### src/rtl/operand_fetch_if.sv
`default_nettype none
// ============================================================================
// Module   : operand_fetch_if
// Purpose  : Bundles the signals around the operand collector: the decode
//            request handshake, the register-file read port, the writeback
//            snoop bus and the execute operand handshake.
// Modports : slave  - operand_fetch side (drives req_ready, rf_*, op_*)
//            master - surrounding pipeline (decode, register file, writeback,
//                     execute)
// Revision : 1.0 - initial release
// ============================================================================
interface operand_fetch_if #(
    parameter int XLEN = 32,
    parameter int RA_W = 5
);
    // decode -> fetch request
    logic            req_valid;
    logic            req_ready;
    logic [RA_W-1:0] req_rs1;
    logic [RA_W-1:0] req_rs2;
    logic            req_use_rs2;
    // single-read-port register file
    logic [RA_W-1:0] rf_ra1;
    logic [RA_W-1:0] rf_ra2;
    logic            rf_rsel;
    logic [XLEN-1:0] rf_rd;
    // writeback bus (same strobe as the register file write)
    logic            wb_we;
    logic [RA_W-1:0] wb_wa;
    logic [XLEN-1:0] wb_wd;
    // fetch -> execute operands
    logic            op_valid;
    logic            op_ready;
    logic [XLEN-1:0] op_a;
    logic [XLEN-1:0] op_b;

    modport slave (
        input  req_valid, req_rs1, req_rs2, req_use_rs2,
        input  rf_rd,
        input  wb_we, wb_wa, wb_wd,
        input  op_ready,
        output req_ready, rf_ra1, rf_ra2, rf_rsel,
        output op_valid, op_a, op_b
    );

    modport master (
        output req_valid, req_rs1, req_rs2, req_use_rs2,
        output rf_rd,
        output wb_we, wb_wa, wb_wd,
        output op_ready,
        input  req_ready, rf_ra1, rf_ra2, rf_rsel,
        input  op_valid, op_a, op_b
    );
endinterface
`default_nettype wire

### src/rtl/operand_fetch.sv
`default_nettype none
// ============================================================================
// Module   : operand_fetch
// Purpose  : Sequential operand collector between decode and execute. Reads
//            rs1 then rs2 through a single register-file read port on
//            consecutive cycles and presents both operands under a
//            valid/ready handshake.
// Ports    : clk   - clock, rising edge
//            rst_n - asynchronous active-low reset
//            bus   - operand_fetch_if.slave (request, register file,
//                    writeback snoop, operand handshake)
// Options  : OPFETCH_FWD_EN - when defined, writeback data is forwarded at
//            capture time and snooped into already-captured operands while
//            in RD2/DONE. When undefined the wb_* inputs are ignored.
// Revision : 1.0 - initial release
// ============================================================================
module operand_fetch #(
    parameter int XLEN = 32,
    parameter int RA_W = 5
) (
    input  wire logic          clk,
    input  wire logic          rst_n,
    operand_fetch_if.slave     bus
);

    typedef enum logic [1:0] {
        IDLE = 2'd0,
        RD1  = 2'd1,
        RD2  = 2'd2,
        DONE = 2'd3
    } state_t;

    state_t          state, state_nx;
    logic [RA_W-1:0] rs1, rs1_nx;
    logic [RA_W-1:0] rs2, rs2_nx;
    logic            use_rs2, use_rs2_nx;
    logic [XLEN-1:0] op_a, op_a_nx;
    logic [XLEN-1:0] op_b, op_b_nx;

    logic            hit_rs1;
    logic            hit_rs2;
    logic [XLEN-1:0] cap_rs1;
    logic [XLEN-1:0] cap_rs2;

`ifdef OPFETCH_FWD_EN
    // A write to x0 never hits: x0 is hard-wired to zero.
    assign hit_rs1 = bus.wb_we && (bus.wb_wa == rs1) && (rs1 != '0);
    assign hit_rs2 = bus.wb_we && (bus.wb_wa == rs2) && (rs2 != '0);
`else
    assign hit_rs1 = 1'b0;
    assign hit_rs2 = 1'b0;
    logic unused_wb;
    assign unused_wb = ^{bus.wb_we, bus.wb_wa};
`endif

    // Capture value: x0 reads zero regardless of the register file, and a
    // same-cycle writeback to the register being read wins over the stale
    // register-file data.
    assign cap_rs1 = (rs1 == '0) ? '0 : (hit_rs1 ? bus.wb_wd : bus.rf_rd);
    assign cap_rs2 = (rs2 == '0) ? '0 : (hit_rs2 ? bus.wb_wd : bus.rf_rd);

    // Handshake and read-port outputs are pure decodes of state and latches,
    // so op_valid falls together with an asynchronous reset.
    assign bus.req_ready = (state == IDLE);
    assign bus.op_valid  = (state == DONE);
    assign bus.rf_rsel   = (state == RD2);
    assign bus.rf_ra1    = rs1;
    assign bus.rf_ra2    = rs2;
    assign bus.op_a      = op_a;
    assign bus.op_b      = op_b;

    always_ff @(posedge clk or negedge rst_n) begin
        if (!rst_n) begin
            state   <= IDLE;
            rs1     <= '0;
            rs2     <= '0;
            use_rs2 <= 1'b0;
            op_a    <= '0;
            op_b    <= '0;
        end else begin
            state   <= state_nx;
            rs1     <= rs1_nx;
            rs2     <= rs2_nx;
            use_rs2 <= use_rs2_nx;
            op_a    <= op_a_nx;
            op_b    <= op_b_nx;
        end
    end

    always_comb begin
        state_nx   = state;
        rs1_nx     = rs1;
        rs2_nx     = rs2;
        use_rs2_nx = use_rs2;
        op_a_nx    = op_a;
        op_b_nx    = op_b;

        case (state)
            IDLE: begin
                if (bus.req_valid) begin
                    rs1_nx     = bus.req_rs1;
                    rs2_nx     = bus.req_rs2;
                    use_rs2_nx = bus.req_use_rs2;
                    state_nx   = RD1;
                end
            end
            RD1: begin
                op_a_nx = cap_rs1;
                if (use_rs2) begin
                    state_nx = RD2;
                end else begin
                    op_b_nx  = '0;
                    state_nx = DONE;
                end
            end
            RD2: begin
                // op_a is already captured, so it is snooped here; when
                // rs1 == rs2 both operands pick up the same wb_wd.
                op_b_nx = cap_rs2;
                if (hit_rs1) begin
                    op_a_nx = bus.wb_wd;
                end
                state_nx = DONE;
            end
            DONE: begin
                if (hit_rs1) begin
                    op_a_nx = bus.wb_wd;
                end
                // A single-operand instruction keeps op_b at zero even if
                // the unused rs2 field happens to match the write.
                if (use_rs2 && hit_rs2) begin
                    op_b_nx = bus.wb_wd;
                end
                if (bus.op_ready) begin
                    state_nx = IDLE;
                end
            end
            default: state_nx = IDLE;
        endcase
    end

endmodule
`default_nettype wire
### src/flat_wrapper.sv
// flat-port wrapper written by rule: the top's interface ports become plain ports
module operand_fetch_flat 
#(
    parameter int XLEN = 32,
    parameter int RA_W = 5
)
  (clk, rst_n, bus_req_valid, bus_req_rs1, bus_req_rs2, bus_req_use_rs2, bus_rf_rd, bus_wb_we, bus_wb_wa, bus_wb_wd, bus_op_ready, bus_req_ready, bus_rf_ra1, bus_rf_ra2, bus_rf_rsel, bus_op_valid, bus_op_a, bus_op_b);
  operand_fetch_if #(.XLEN(XLEN), .RA_W(RA_W)) bus_i ();
  input  wire logic clk;
  input  wire logic rst_n;
  input wire logic [$bits(bus_i.req_valid)-1:0] bus_req_valid;
  input wire logic [$bits(bus_i.req_rs1)-1:0] bus_req_rs1;
  input wire logic [$bits(bus_i.req_rs2)-1:0] bus_req_rs2;
  input wire logic [$bits(bus_i.req_use_rs2)-1:0] bus_req_use_rs2;
  input wire logic [$bits(bus_i.rf_rd)-1:0] bus_rf_rd;
  input wire logic [$bits(bus_i.wb_we)-1:0] bus_wb_we;
  input wire logic [$bits(bus_i.wb_wa)-1:0] bus_wb_wa;
  input wire logic [$bits(bus_i.wb_wd)-1:0] bus_wb_wd;
  input wire logic [$bits(bus_i.op_ready)-1:0] bus_op_ready;
  output wire logic [$bits(bus_i.req_ready)-1:0] bus_req_ready;
  output wire logic [$bits(bus_i.rf_ra1)-1:0] bus_rf_ra1;
  output wire logic [$bits(bus_i.rf_ra2)-1:0] bus_rf_ra2;
  output wire logic [$bits(bus_i.rf_rsel)-1:0] bus_rf_rsel;
  output wire logic [$bits(bus_i.op_valid)-1:0] bus_op_valid;
  output wire logic [$bits(bus_i.op_a)-1:0] bus_op_a;
  output wire logic [$bits(bus_i.op_b)-1:0] bus_op_b;
  assign bus_i.req_valid = bus_req_valid;
  assign bus_i.req_rs1 = bus_req_rs1;
  assign bus_i.req_rs2 = bus_req_rs2;
  assign bus_i.req_use_rs2 = bus_req_use_rs2;
  assign bus_i.rf_rd = bus_rf_rd;
  assign bus_i.wb_we = bus_wb_we;
  assign bus_i.wb_wa = bus_wb_wa;
  assign bus_i.wb_wd = bus_wb_wd;
  assign bus_i.op_ready = bus_op_ready;
  assign bus_req_ready = bus_i.req_ready;
  assign bus_rf_ra1 = bus_i.rf_ra1;
  assign bus_rf_ra2 = bus_i.rf_ra2;
  assign bus_rf_rsel = bus_i.rf_rsel;
  assign bus_op_valid = bus_i.op_valid;
  assign bus_op_a = bus_i.op_a;
  assign bus_op_b = bus_i.op_b;
  operand_fetch #(.XLEN(XLEN), .RA_W(RA_W)) u_core (.clk(clk), .rst_n(rst_n), .bus(bus_i));
endmodule
### config.mk
export PLATFORM = ihp-sg13g2
export DESIGN_NAME = operand_fetch_flat
export DESIGN_NICKNAME = d
export VERILOG_FILES = /design/src/rtl/operand_fetch_if.sv /design/src/rtl/operand_fetch.sv /design/src/flat_wrapper.sv
export SDC_FILE = /design/constraint.sdc
export NUM_CORES = 1
export LEC_CHECK = 0
export BUFFER_PORTS_ARGS = -buffer_cell sg13g2_buf_2
export CORE_UTILIZATION = 44
export CTS_CLUSTER_SIZE = 5
export DETAILED_ROUTE_END_ITERATION = 6
export GPL_ROUTABILITY_DRIVEN = 0
export GPL_TIMING_DRIVEN = 1
export PLACE_DENSITY_LB_ADDON = 0.25
export SKIP_CTS_REPAIR_TIMING = 1
export SLEW_MARGIN = 10
export SYNTH_ARGS = -nofsm -noshare
export SYNTH_HDL_FRONTEND = slang
export SYNTH_SLANG_ARGS = --single-unit
### constraint.sdc
create_clock -name clk -period 0.85 [get_ports clk]
set_input_delay 0.17 -clock clk [delete_from_list [all_inputs] [get_ports clk]]
set_output_delay 0.17 -clock clk [all_outputs]
set_load 0.01 [all_outputs]
==> results of run 1 <==
## worst min path at each step
| stage | to | slack, ns | cells after the start |
|---|---|---|---|
| 2_1_floorplan | u_core.state[1] | 0.24 | 1 |
| 3_3_place_gp | u_core.bus.op_a[22] | 0.27 | 2 |
| 3_5_place_dp | u_core.bus.op_a[11] | 0.28 | 2 |
| 4_1_cts | u_core.state[1] | -0.03 | 2 |
| 5_1_grt | u_core.bus.op_a[31] | 0.00008 | 3 |
| 6_report | u_core.bus.op_a[31] | 0.02 | 3 |
## registers in the layout, summed over array words and instances (netlist names)
signal and cells:
u_core.bus.op_b 32, u_core.use_rs2 1, u_core.bus.rf_ra2 5, u_core.bus.op_a 32
u_core.bus.rf_ra1 5, u_core.state 2
## layer usage
layer   track usage  up-vias
Metal5            0        -
Metal2        0.196     1406
Metal4      0.00208        0
Metal3        0.137       34
Metal1            -     1624
## power by group
part | internal, mW | switching, mW | total [mW]
clock | 1.59 | 0.990 | 2.58
sequential | 7.13 | 0.579 | 7.71
combinational | 4.49 | 2.98 | 7.47
total | 13.2 | 4.55 | 17.8
## kinds of logic after synthesis
| kind of cell | after synthesis | share of synthesized area |
|---|---|---|
| multiplexers | 11 | 0.0315 |
| AND/OR/NAND/NOR | 106 | 0.153 |
| flip-flops | 77 | 0.590 |
| buffers and inverters | 32 | 0.0642 |
| AO/OA/AOI/OAI | 100 | 0.161 |
## final cells by class
cell class | count | area share
clock buffer | 29 | 0.0484
inverter | 3 | 0.00165
clock inverter | 3 | 0.00165
multi-input combinational | 217 | 0.234
timing repair buffer | 226 | 0.330
sequential | 77 | 0.384
## layout by cell type, fill, tap and decap left out
| master | n |
|---|---|
| mux2_2 | 1 |
| mux2_1 | 10 |
| buf_4 | 5 |
| buf_2 | 131 |
| nor2_2 | 1 |
| a21oi_2 | 15 |
| dfrbpq_2 | 16 |
| a21oi_1 | 19 |
| dfrbpq_1 | 61 |
| buf_8 | 64 |
| dlygate4sd3_1 | 13 |
| inv_1 | 6 |
| nor4_2 | 2 |
| nand2b_2 | 1 |
| buf_1 | 30 |
| o21ai_1 | 33 |
| a21o_1 | 32 |
| nand3b_1 | 32 |
| nand2_2 | 1 |
| buf_16 | 12 |
| a22oi_1 | 1 |
| nor2b_2 | 3 |
| nand2_1 | 65 |
| and2_2 | 1 |
## critical path: cells and delay by family (launching register included)
| kind | cells | cell delay, ns |
|---|---|---|
| and+or+nand+nor | 1 | 0.12 |
| DFF | 1 | 0.20 |
| buffers and inverters | 3 | 0.24 |
==> results.toml, run 1 <==
[status]
run_status = "finished, violations left"
violations_in_the_final_reports = "max-fanout violations, negative setup slack"

[synthesis]
yosys_warning_total = 1
synth_largest_type_area_fraction = 0.590
seq_area_frac_synth = 0.590
yosysMostFrequentCell = "dfrbpq_1"
synth-main-ff-cell = "dfrbpq_1"
synth.cell_area_sq_um = 6390
netlist_instances = 326
yosys.cell_types.count = 22
mappedNetlistNets = 411
syn-mean-instance-area_sq_um = 19.6
synth_seq_cells = 77
synthDominantAreaCellType = "dfrbpq_1"
synthTopCellsByArea = "dfrbpq_1, nand2_1, a21o_1, nand3b_1, a21oi_1"
synth_top_cells_by_count = "dfrbpq_1, nand2_1, a21oi_1, o21ai_1"

[route]
route.metal3.wl_um = 6860
drt-wirelength-per-cell_um = 27.9
post_drt_via_cell_ratio = 5.52
metal4_wirelength_um = 187
vias = 3064
postRouteWirelength_um = 15500
detail_route.iter0.violations = 154
antenna_left = 0
drc = 0
route.layer.metal2.wl_um = 8450
drtPass1Iterations = 4
maxUsedRoutingLayer = "Metal4"

[place]
io_buffers = 123
number_of_placed_instances_taps_included = 500
place_ws_ns = -0.0981
area_post_placement_sq_um = 8240
hpwlAfterDp_um = 11600

[finish]
multi_input_area_sq_um = 2320
area_delta_synth_final_pct = 54.9
finish.net_count = 627
layout.cell_area.non_filler_sq_um = 9890
layout.filler_cells = 603
utilization = 0.704
antenna-diode-count = 0
sequential_cell_area_sq_um = 3800
stdcell_count = 555
layout_cell_share_with_drive_strength_beyond_1 = 0.456

[global_route]
grt_antenna_before_repair = 0
vias_in_the_first_global_route = 3298
grt_max_degree = 17
grt_overflow = 0
globalRouteTotalUtil = 0.0820
grt_pass1_wl_um = 22200

[sta]
number_of_max_fanout_violations_in_the_final_report = 1
slew_headroom = 0.909
worst_slew_pin_tran_ns = 0.227
holdWs_ns = 0.0189
timing.fmax_mhz = 944
fin_ws_ns = -0.209
hold_violations = 0
fin_crit_ns = 1.06
setup_repair_after_global_routing_missed_its_margin = "yes"
setup-tns-final_ns = -3.46
report.final.slew_viol_count = 0
setup_viol = 70
timing.clock.skew_ns = 0.00536
timing.final.crit_share = 1.25

[floorplan]
design.core.area_sq_um = 14100
tap-cell-count = 0
start_util = 0.454
placementRows = 31
die-height_um = 155
floorplan.die_area_sq_um = 24200
io_pins = 162
die_w_um = 155

[critical_path]
critical_path_peak_fanout = 5
timing.setup.critical_path_class = "reg2out"
crit_path_frequent_cell = "buf_8"
setup.reg_to_reg.worst_slack_ns = -0.08
r2r_start = "u_core.state[1]"
timing.critical_path.from = "u_core.state[0]"
critPathCaptureType = "primary output"
worst_path_max_delay_cell = "dfrbpq_2"
number_of_cells_on_the_worst_reg_to_reg_path = 6
ordered_list_of_cells_on_the_worst_path = "buf_8, buf_16, and2_2, buf_8"
critical_path_required_ns = 0.68
worstSetupStartpointType = "flop"
cp_capture_point = "bus_op_valid"
critical-path-max-stage-delay_ns = 0.20
r2r_end = "u_core.bus.op_b[20]"
cp_data_arrival_time_ns = 0.89

[cts]
numCtsBuffers = 17
cts_buffer_depth = 2
clock_edge_transition_at_the_registers_on_the_reported_setup_and_hold_paths_ns = 0.03
cts_root_buf = "buf_4"
clk_latency_ns = 0.33
cts_htree_levels = 4
cts_num_sinks = 77
cts_tree = "built"

[pwr]
peak_supply_drop_uv = 20400
finalPower_mw = 17.8
p_per_area_nw_per_um2 = 1800
power.static_leakage_nw = 371

[hold_path]
min_path_type = "in2reg"
timing.hold.worst.start = "bus_rf_rd[31]"

[run]
max_cap_violations = 0
Note: power is estimated with default switching activity, not from simulation.
==> run 2, diff against run 1 <==
--- a/config.mk
+++ b/config.mk
@@ -11,7 +11,8 @@
 export DETAILED_ROUTE_END_ITERATION = 6
 export GPL_ROUTABILITY_DRIVEN = 0
 export GPL_TIMING_DRIVEN = 1
-export PLACE_DENSITY_LB_ADDON = 0.25
+export HOLD_SLACK_MARGIN = 0.12
+export PLACE_DENSITY = 0.8
 export SKIP_CTS_REPAIR_TIMING = 1
 export SLEW_MARGIN = 10
 export SYNTH_ARGS = -nofsm -noshare
==> results.toml, run 2 (synthesized netlist as in run 1, its figures left out) <==
[floorplan]
io_pins = 162
die_w_um = 155
floorplan.die_area_sq_um = 24200
start_util = 0.454
tap-cell-count = 0
placementRows = 31
die-height_um = 155
design.core.area_sq_um = 14100

[place]
io_buffers = 123
hpwlAfterDp_um = 11800
number_of_placed_instances_taps_included = 506

[critical_path]
setup.reg_to_reg.worst_slack_ns = -0.17
r2r_end = "u_core.bus.op_a[4]"
cp_data_arrival_time_ns = 0.94
critical_path_peak_fanout = 4
worstSetupStartpointType = "flop"
r2r_start = "u_core.state[0]"
number_of_cells_on_the_worst_reg_to_reg_path = 6
timing.setup.critical_path_class = "reg2out"
critPathCaptureType = "primary output"
critical_path_required_ns = 0.68

[sta]
slew_headroom = 0.919
report.final.slew_viol_count = 0
worst_slew_pin_tran_ns = 0.204
fin_ws_ns = -0.256
timing.final.crit_share = 1.30
hold_violations = 0
timing.clock.skew_ns = 0.00502
timing.fmax_mhz = 904
number_of_max_fanout_violations_in_the_final_report = 1
fin_crit_ns = 1.11
setup_repair_after_global_routing_missed_its_margin = "yes"
setup_viol = 82

[route]
vias = 3414
detail_route.iter0.violations = 242
post_drt_via_cell_ratio = 5.61
postRouteWirelength_um = 16800
drt-wirelength-per-cell_um = 27.6
drtPass1Iterations = 5
drc = 0
antenna_left = 0

[finish]
layout_commonest_cell = "buf_2"
stdcell_count = 609
utilization = 0.734
layout.cells.most_common_list = "buf_2, nand2_1, dfrbpq_1"
area_delta_synth_final_pct = 61.5
layout_cell_share_with_drive_strength_beyond_1 = 0.427
largestRegisters = "u_core.bus.op_a: 32 flops, u_core.bus.op_b: 32 flops"
finish.net_count = 681
antenna-diode-count = 0

[cts]
cts_htree_levels = 4
cts_root_buf = "buf_4"
clk_latency_ns = 0.34
cts_tree = "built"
numCtsBuffers = 17
cts_buffer_depth = 2
cts_num_sinks = 77
clock_edge_transition_at_the_registers_on_the_reported_setup_and_hold_paths_ns = 0.03

[hold_path]
timing.hold.worst.start = "u_core.bus.op_a[23]"
min_path_cells = 2
min_path_type = "reg2reg"
hold_end = "u_core.bus.op_a[23]"

[pwr]
p_per_area_nw_per_um2 = 1700
peak_supply_drop_uv = 27900
power.static_leakage_nw = 354

[run]
max_cap_violations = 0

[status]
run_status = "finished, violations left"
violations_in_the_final_reports = "max-fanout violations, negative setup slack"

[global_route]
grt_max_degree = 17
grt_pass1_wl_um = 22000
grt_overflow = 0
vias_in_the_first_global_route = 3177
grt_antenna_before_repair = 0
globalRouteTotalUtil = 0.0825
## run 2: per-layer routing
layer	wire, um	GRT usage	vias up
Metal1	-	-	1739
Metal2	9400	0.204	1574
Metal5	0	0	-
Metal3	6710	0.132	101
Metal4	713	0.00208	0
## run 2: worst max-delay path by stage
stage | start | slack, ns | cells past startpoint | end
after floorplan | u_core.bus.rf_ra2[4] | -0.08 | 4 | u_core.bus.op_b[0]
after global placement | u_core.bus.rf_ra2[4] | -0.08 | 5 | u_core.bus.op_b[24]
after detailed placement | u_core.state[0] | -0.33 | 6 | u_core.bus.op_a[4]
after CTS | u_core.state[1] | -0.35 | 5 | bus_op_valid
after global routing | u_core.state[1] | -0.32 | 5 | bus_req_ready
final | u_core.state[1] | -0.26 | 5 | bus_req_ready
## run 2: layout make-up
cell class | instances | area [sq um]
clock buffer | 29 | 479
clock inverter | 3 | 16.3
fill | 565 | 3740
inverter | 3 | 16.3
multi-input combinational | 217 | 2360
sequential | 77 | 3800
timing repair buffer | 280 | 3650
## run 2: metrics by stage
| stage | setup TNS, ns | total power [mW] | setup slack (ns) | area (sq um) | hold slack [ns] |
|---|---|---|---|---|---|
| after floorplan | -2.47 | 10.4 | -0.0825 | 6400 | 0.245 |
| final | -7.51 | 17.6 | -0.256 | 10300 | 0.284 |
| after CTS | -10.67 | 15.8 | -0.351 | 8660 | -0.0245 |
| after global placement | -2.96 | 12.9 | -0.0837 | 8150 | 0.271 |
| after global routing | -11.91 | 18.4 | -0.320 | 10300 | 0.296 |
| after detailed placement | -9.05 | 13.1 | -0.327 | 8160 | 0.274 |
## run 2: power by group
group          total [mW]  internal, mW  switching [mW]
Combinational        7.22          4.16            3.07
Clock                2.65          1.59            1.06
Sequential           7.69          7.12           0.568
## run 2: critical path, cell delays in order, from the launching register on
cell and delay [ns]:
dfrbpq_2 0.20, buf_8 0.08, buf_1 0.07, nor2_2 0.06
buf_2 0.10, buf_8 0.08
==> run 3, diff against run 2 <==
--- a/config.mk
+++ b/config.mk
@@ -13,7 +13,6 @@
 export GPL_TIMING_DRIVEN = 1
 export HOLD_SLACK_MARGIN = 0.12
 export PLACE_DENSITY = 0.8
-export SKIP_CTS_REPAIR_TIMING = 1
 export SLEW_MARGIN = 10
 export SYNTH_ARGS = -nofsm -noshare
 export SYNTH_HDL_FRONTEND = slang
==> results.toml, run 3 (synthesized netlist as in run 1, its figures left out) <==
[critical_path]
r2r_end = "u_core.bus.op_a[6]"
critical_path_required_ns = 0.68
worst-path-stages = 5
setup.reg_to_reg.worst_slack_ns = -0.24
number_of_cells_on_the_worst_reg_to_reg_path = 9
cp_data_arrival_time_ns = 0.93
cp_capture_point = "bus_req_ready"
timing.critical_path.buf_inv = 4
r2r_start = "u_core.state[0]"
critical_path_peak_fanout = 3
critPathCaptureType = "primary output"
critical-path-max-stage-delay_ns = 0.20
crit_path_frequent_cell = "buf_8"
timing.critical_path.from = "u_core.state[1]"
timing.setup.critical_path_class = "reg2out"
worst_path_max_delay_cell = "dfrbpq_2"
ordered_list_of_cells_on_the_worst_path = "buf_8, buf_1, nor2_2, buf_2, buf_8"
worstSetupStartpointType = "flop"
worst_path_dominant_cell_family = "buffers and inverters"

[floorplan]
placementRows = 31
floorplan.die_area_sq_um = 24200
design.core.area_sq_um = 14100
die-height_um = 155
io_pins = 162
start_util = 0.454
die_w_um = 155
tap-cell-count = 0

[route]
maxUsedRoutingLayer = "Metal5"
antenna_left = 0
route.metal3.wl_um = 7190
postRouteWirelength_um = 18200
vias = 3638
route.layer.metal2.wl_um = 10200
post_drt_via_cell_ratio = 5.77
drt-wirelength-per-cell_um = 28.9
drc = 0
metal4_wirelength_um = 840
detail_route.iter0.violations = 243
drtPass1Iterations = 4

[pwr]
p_per_area_nw_per_um2 = 1720
peak_supply_drop_uv = 26600
power.static_leakage_nw = 337

[global_route]
globalRouteTotalUtil = 0.0964
grt_antenna_before_repair = 0
grt_max_degree = 17
grt_pass1_wl_um = 25800
vias_in_the_first_global_route = 3592
grt_overflow = 0

[finish]
area_delta_synth_final_pct = 69.0
finish.net_count = 703
stdcell_count = 631
multi_input_area_sq_um = 2380
layout.cells.most_common_list = "buf_2, dfrbpq_1, buf_1"
layout_commonest_cell = "buf_2"
largestRegisters = "u_core.bus.op_a: 32 flops, u_core.bus.op_b: 32 flops"
antenna-diode-count = 0
layout.cell_area.non_filler_sq_um = 10800
layout.filler_cells = 517
sequential_cell_area_sq_um = 3800
layout_cell_share_with_drive_strength_beyond_1 = 0.444

[sta]
setup-tns-final_ns = -13.39
hold_violations = 0
slew_headroom = 0.922
holdWs_ns = 0.286
report.final.slew_viol_count = 0
number_of_max_fanout_violations_in_the_final_report = 1
worst_slew_pin_tran_ns = 0.196
timing.fmax_mhz = 911
timing.final.crit_share = 1.29
timing.clock.skew_ns = 0.00341
setup_repair_after_global_routing_missed_its_margin = "yes"
fin_ws_ns = -0.248
fin_crit_ns = 1.10
setup_viol = 82

[status]
run_status = "finished, violations left"
violations_in_the_final_reports = "max-fanout violations, negative setup slack"

[cts]
cts_buffer_depth = 2
cts_num_sinks = 77
numCtsBuffers = 17
clk_latency_ns = 0.34
cts_root_buf = "buf_4"
clock_edge_transition_at_the_registers_on_the_reported_setup_and_hold_paths_ns = 0.03
cts_htree_levels = 4
cts_tree = "built"

[place]
io_buffers = 123
number_of_placed_instances_taps_included = 506
area_post_placement_sq_um = 8160
hpwlAfterDp_um = 11800

[hold_path]
min_path_type = "reg2reg"

[run]
max_cap_violations = 0
-- run 3: cell count changes in the layout (fill, tap and decap cells not counted), sizes merged --
cell and change:
buf +22
-- run 3: power by group --
part / internal, mW / switching, mW / total, mW
registers: 7.12 / 0.579 / 7.70
logic: 4.90 / 3.33 / 8.23
clock network: 1.59 / 1.08 / 2.67
-- run 3: how the worst min path moves through the flow --
stage,start,endpoint,cells after the start
3_3_place_gp,u_core.bus.op_a[16],u_core.bus.op_a[16],2
6_report,u_core.bus.op_a[20],u_core.bus.op_a[20],2
4_1_cts,u_core.bus.op_a[23],u_core.bus.op_a[23],2
3_5_place_dp,u_core.bus.op_a[23],u_core.bus.op_a[23],2
2_1_floorplan,bus_op_ready,u_core.state[1],1
5_1_grt,u_core.bus.op_a[20],u_core.bus.op_a[20],2
-- run 3: final cells by class --
| class | instances | share of cell area |
|---|---|---|
| timing repair buffer | 302 | 0.381 |
| sequential | 77 | 0.352 |
| multi-input combinational | 217 | 0.220 |
| clock buffer | 29 | 0.0444 |
| clock inverter | 3 | 0.00151 |
| inverter | 3 | 0.00151 |
-- run 3: tightest hold or removal path: stages (launching register included) --
cell and delay, ns:
dfrbpq_1 0.18, nand2_1 0.04, o21ai_1 0.04
-- run 3: layer usage --
layer	GRT usage	vias up
Metal4	0.00265	4
Metal5	0	-
Metal2	0.257	1689
Metal1	-	1784
Metal3	0.140	161
-- run 3: timing repair --
action | CTS | global route
setup endpoints to repair | 80 | 94
resized for setup | 79 | 72
setup buffers | 33 | 24
hold endpoints to repair | 79 | 0
pin swaps | 16 | 65
hold buffers | 46 | 0
-- run 3: stage by stage --
step	setup WS, ns	power, mW	util
5_1_grt	-0.310	19.4	0.768
2_1_floorplan	-0.0825	10.4	-
4_1_cts	-0.245	17.4	0.726
3_5_place_dp	-0.327	13.1	0.580
6_report	-0.248	18.6	0.768
3_3_place_gp	-0.0837	12.9	0.580
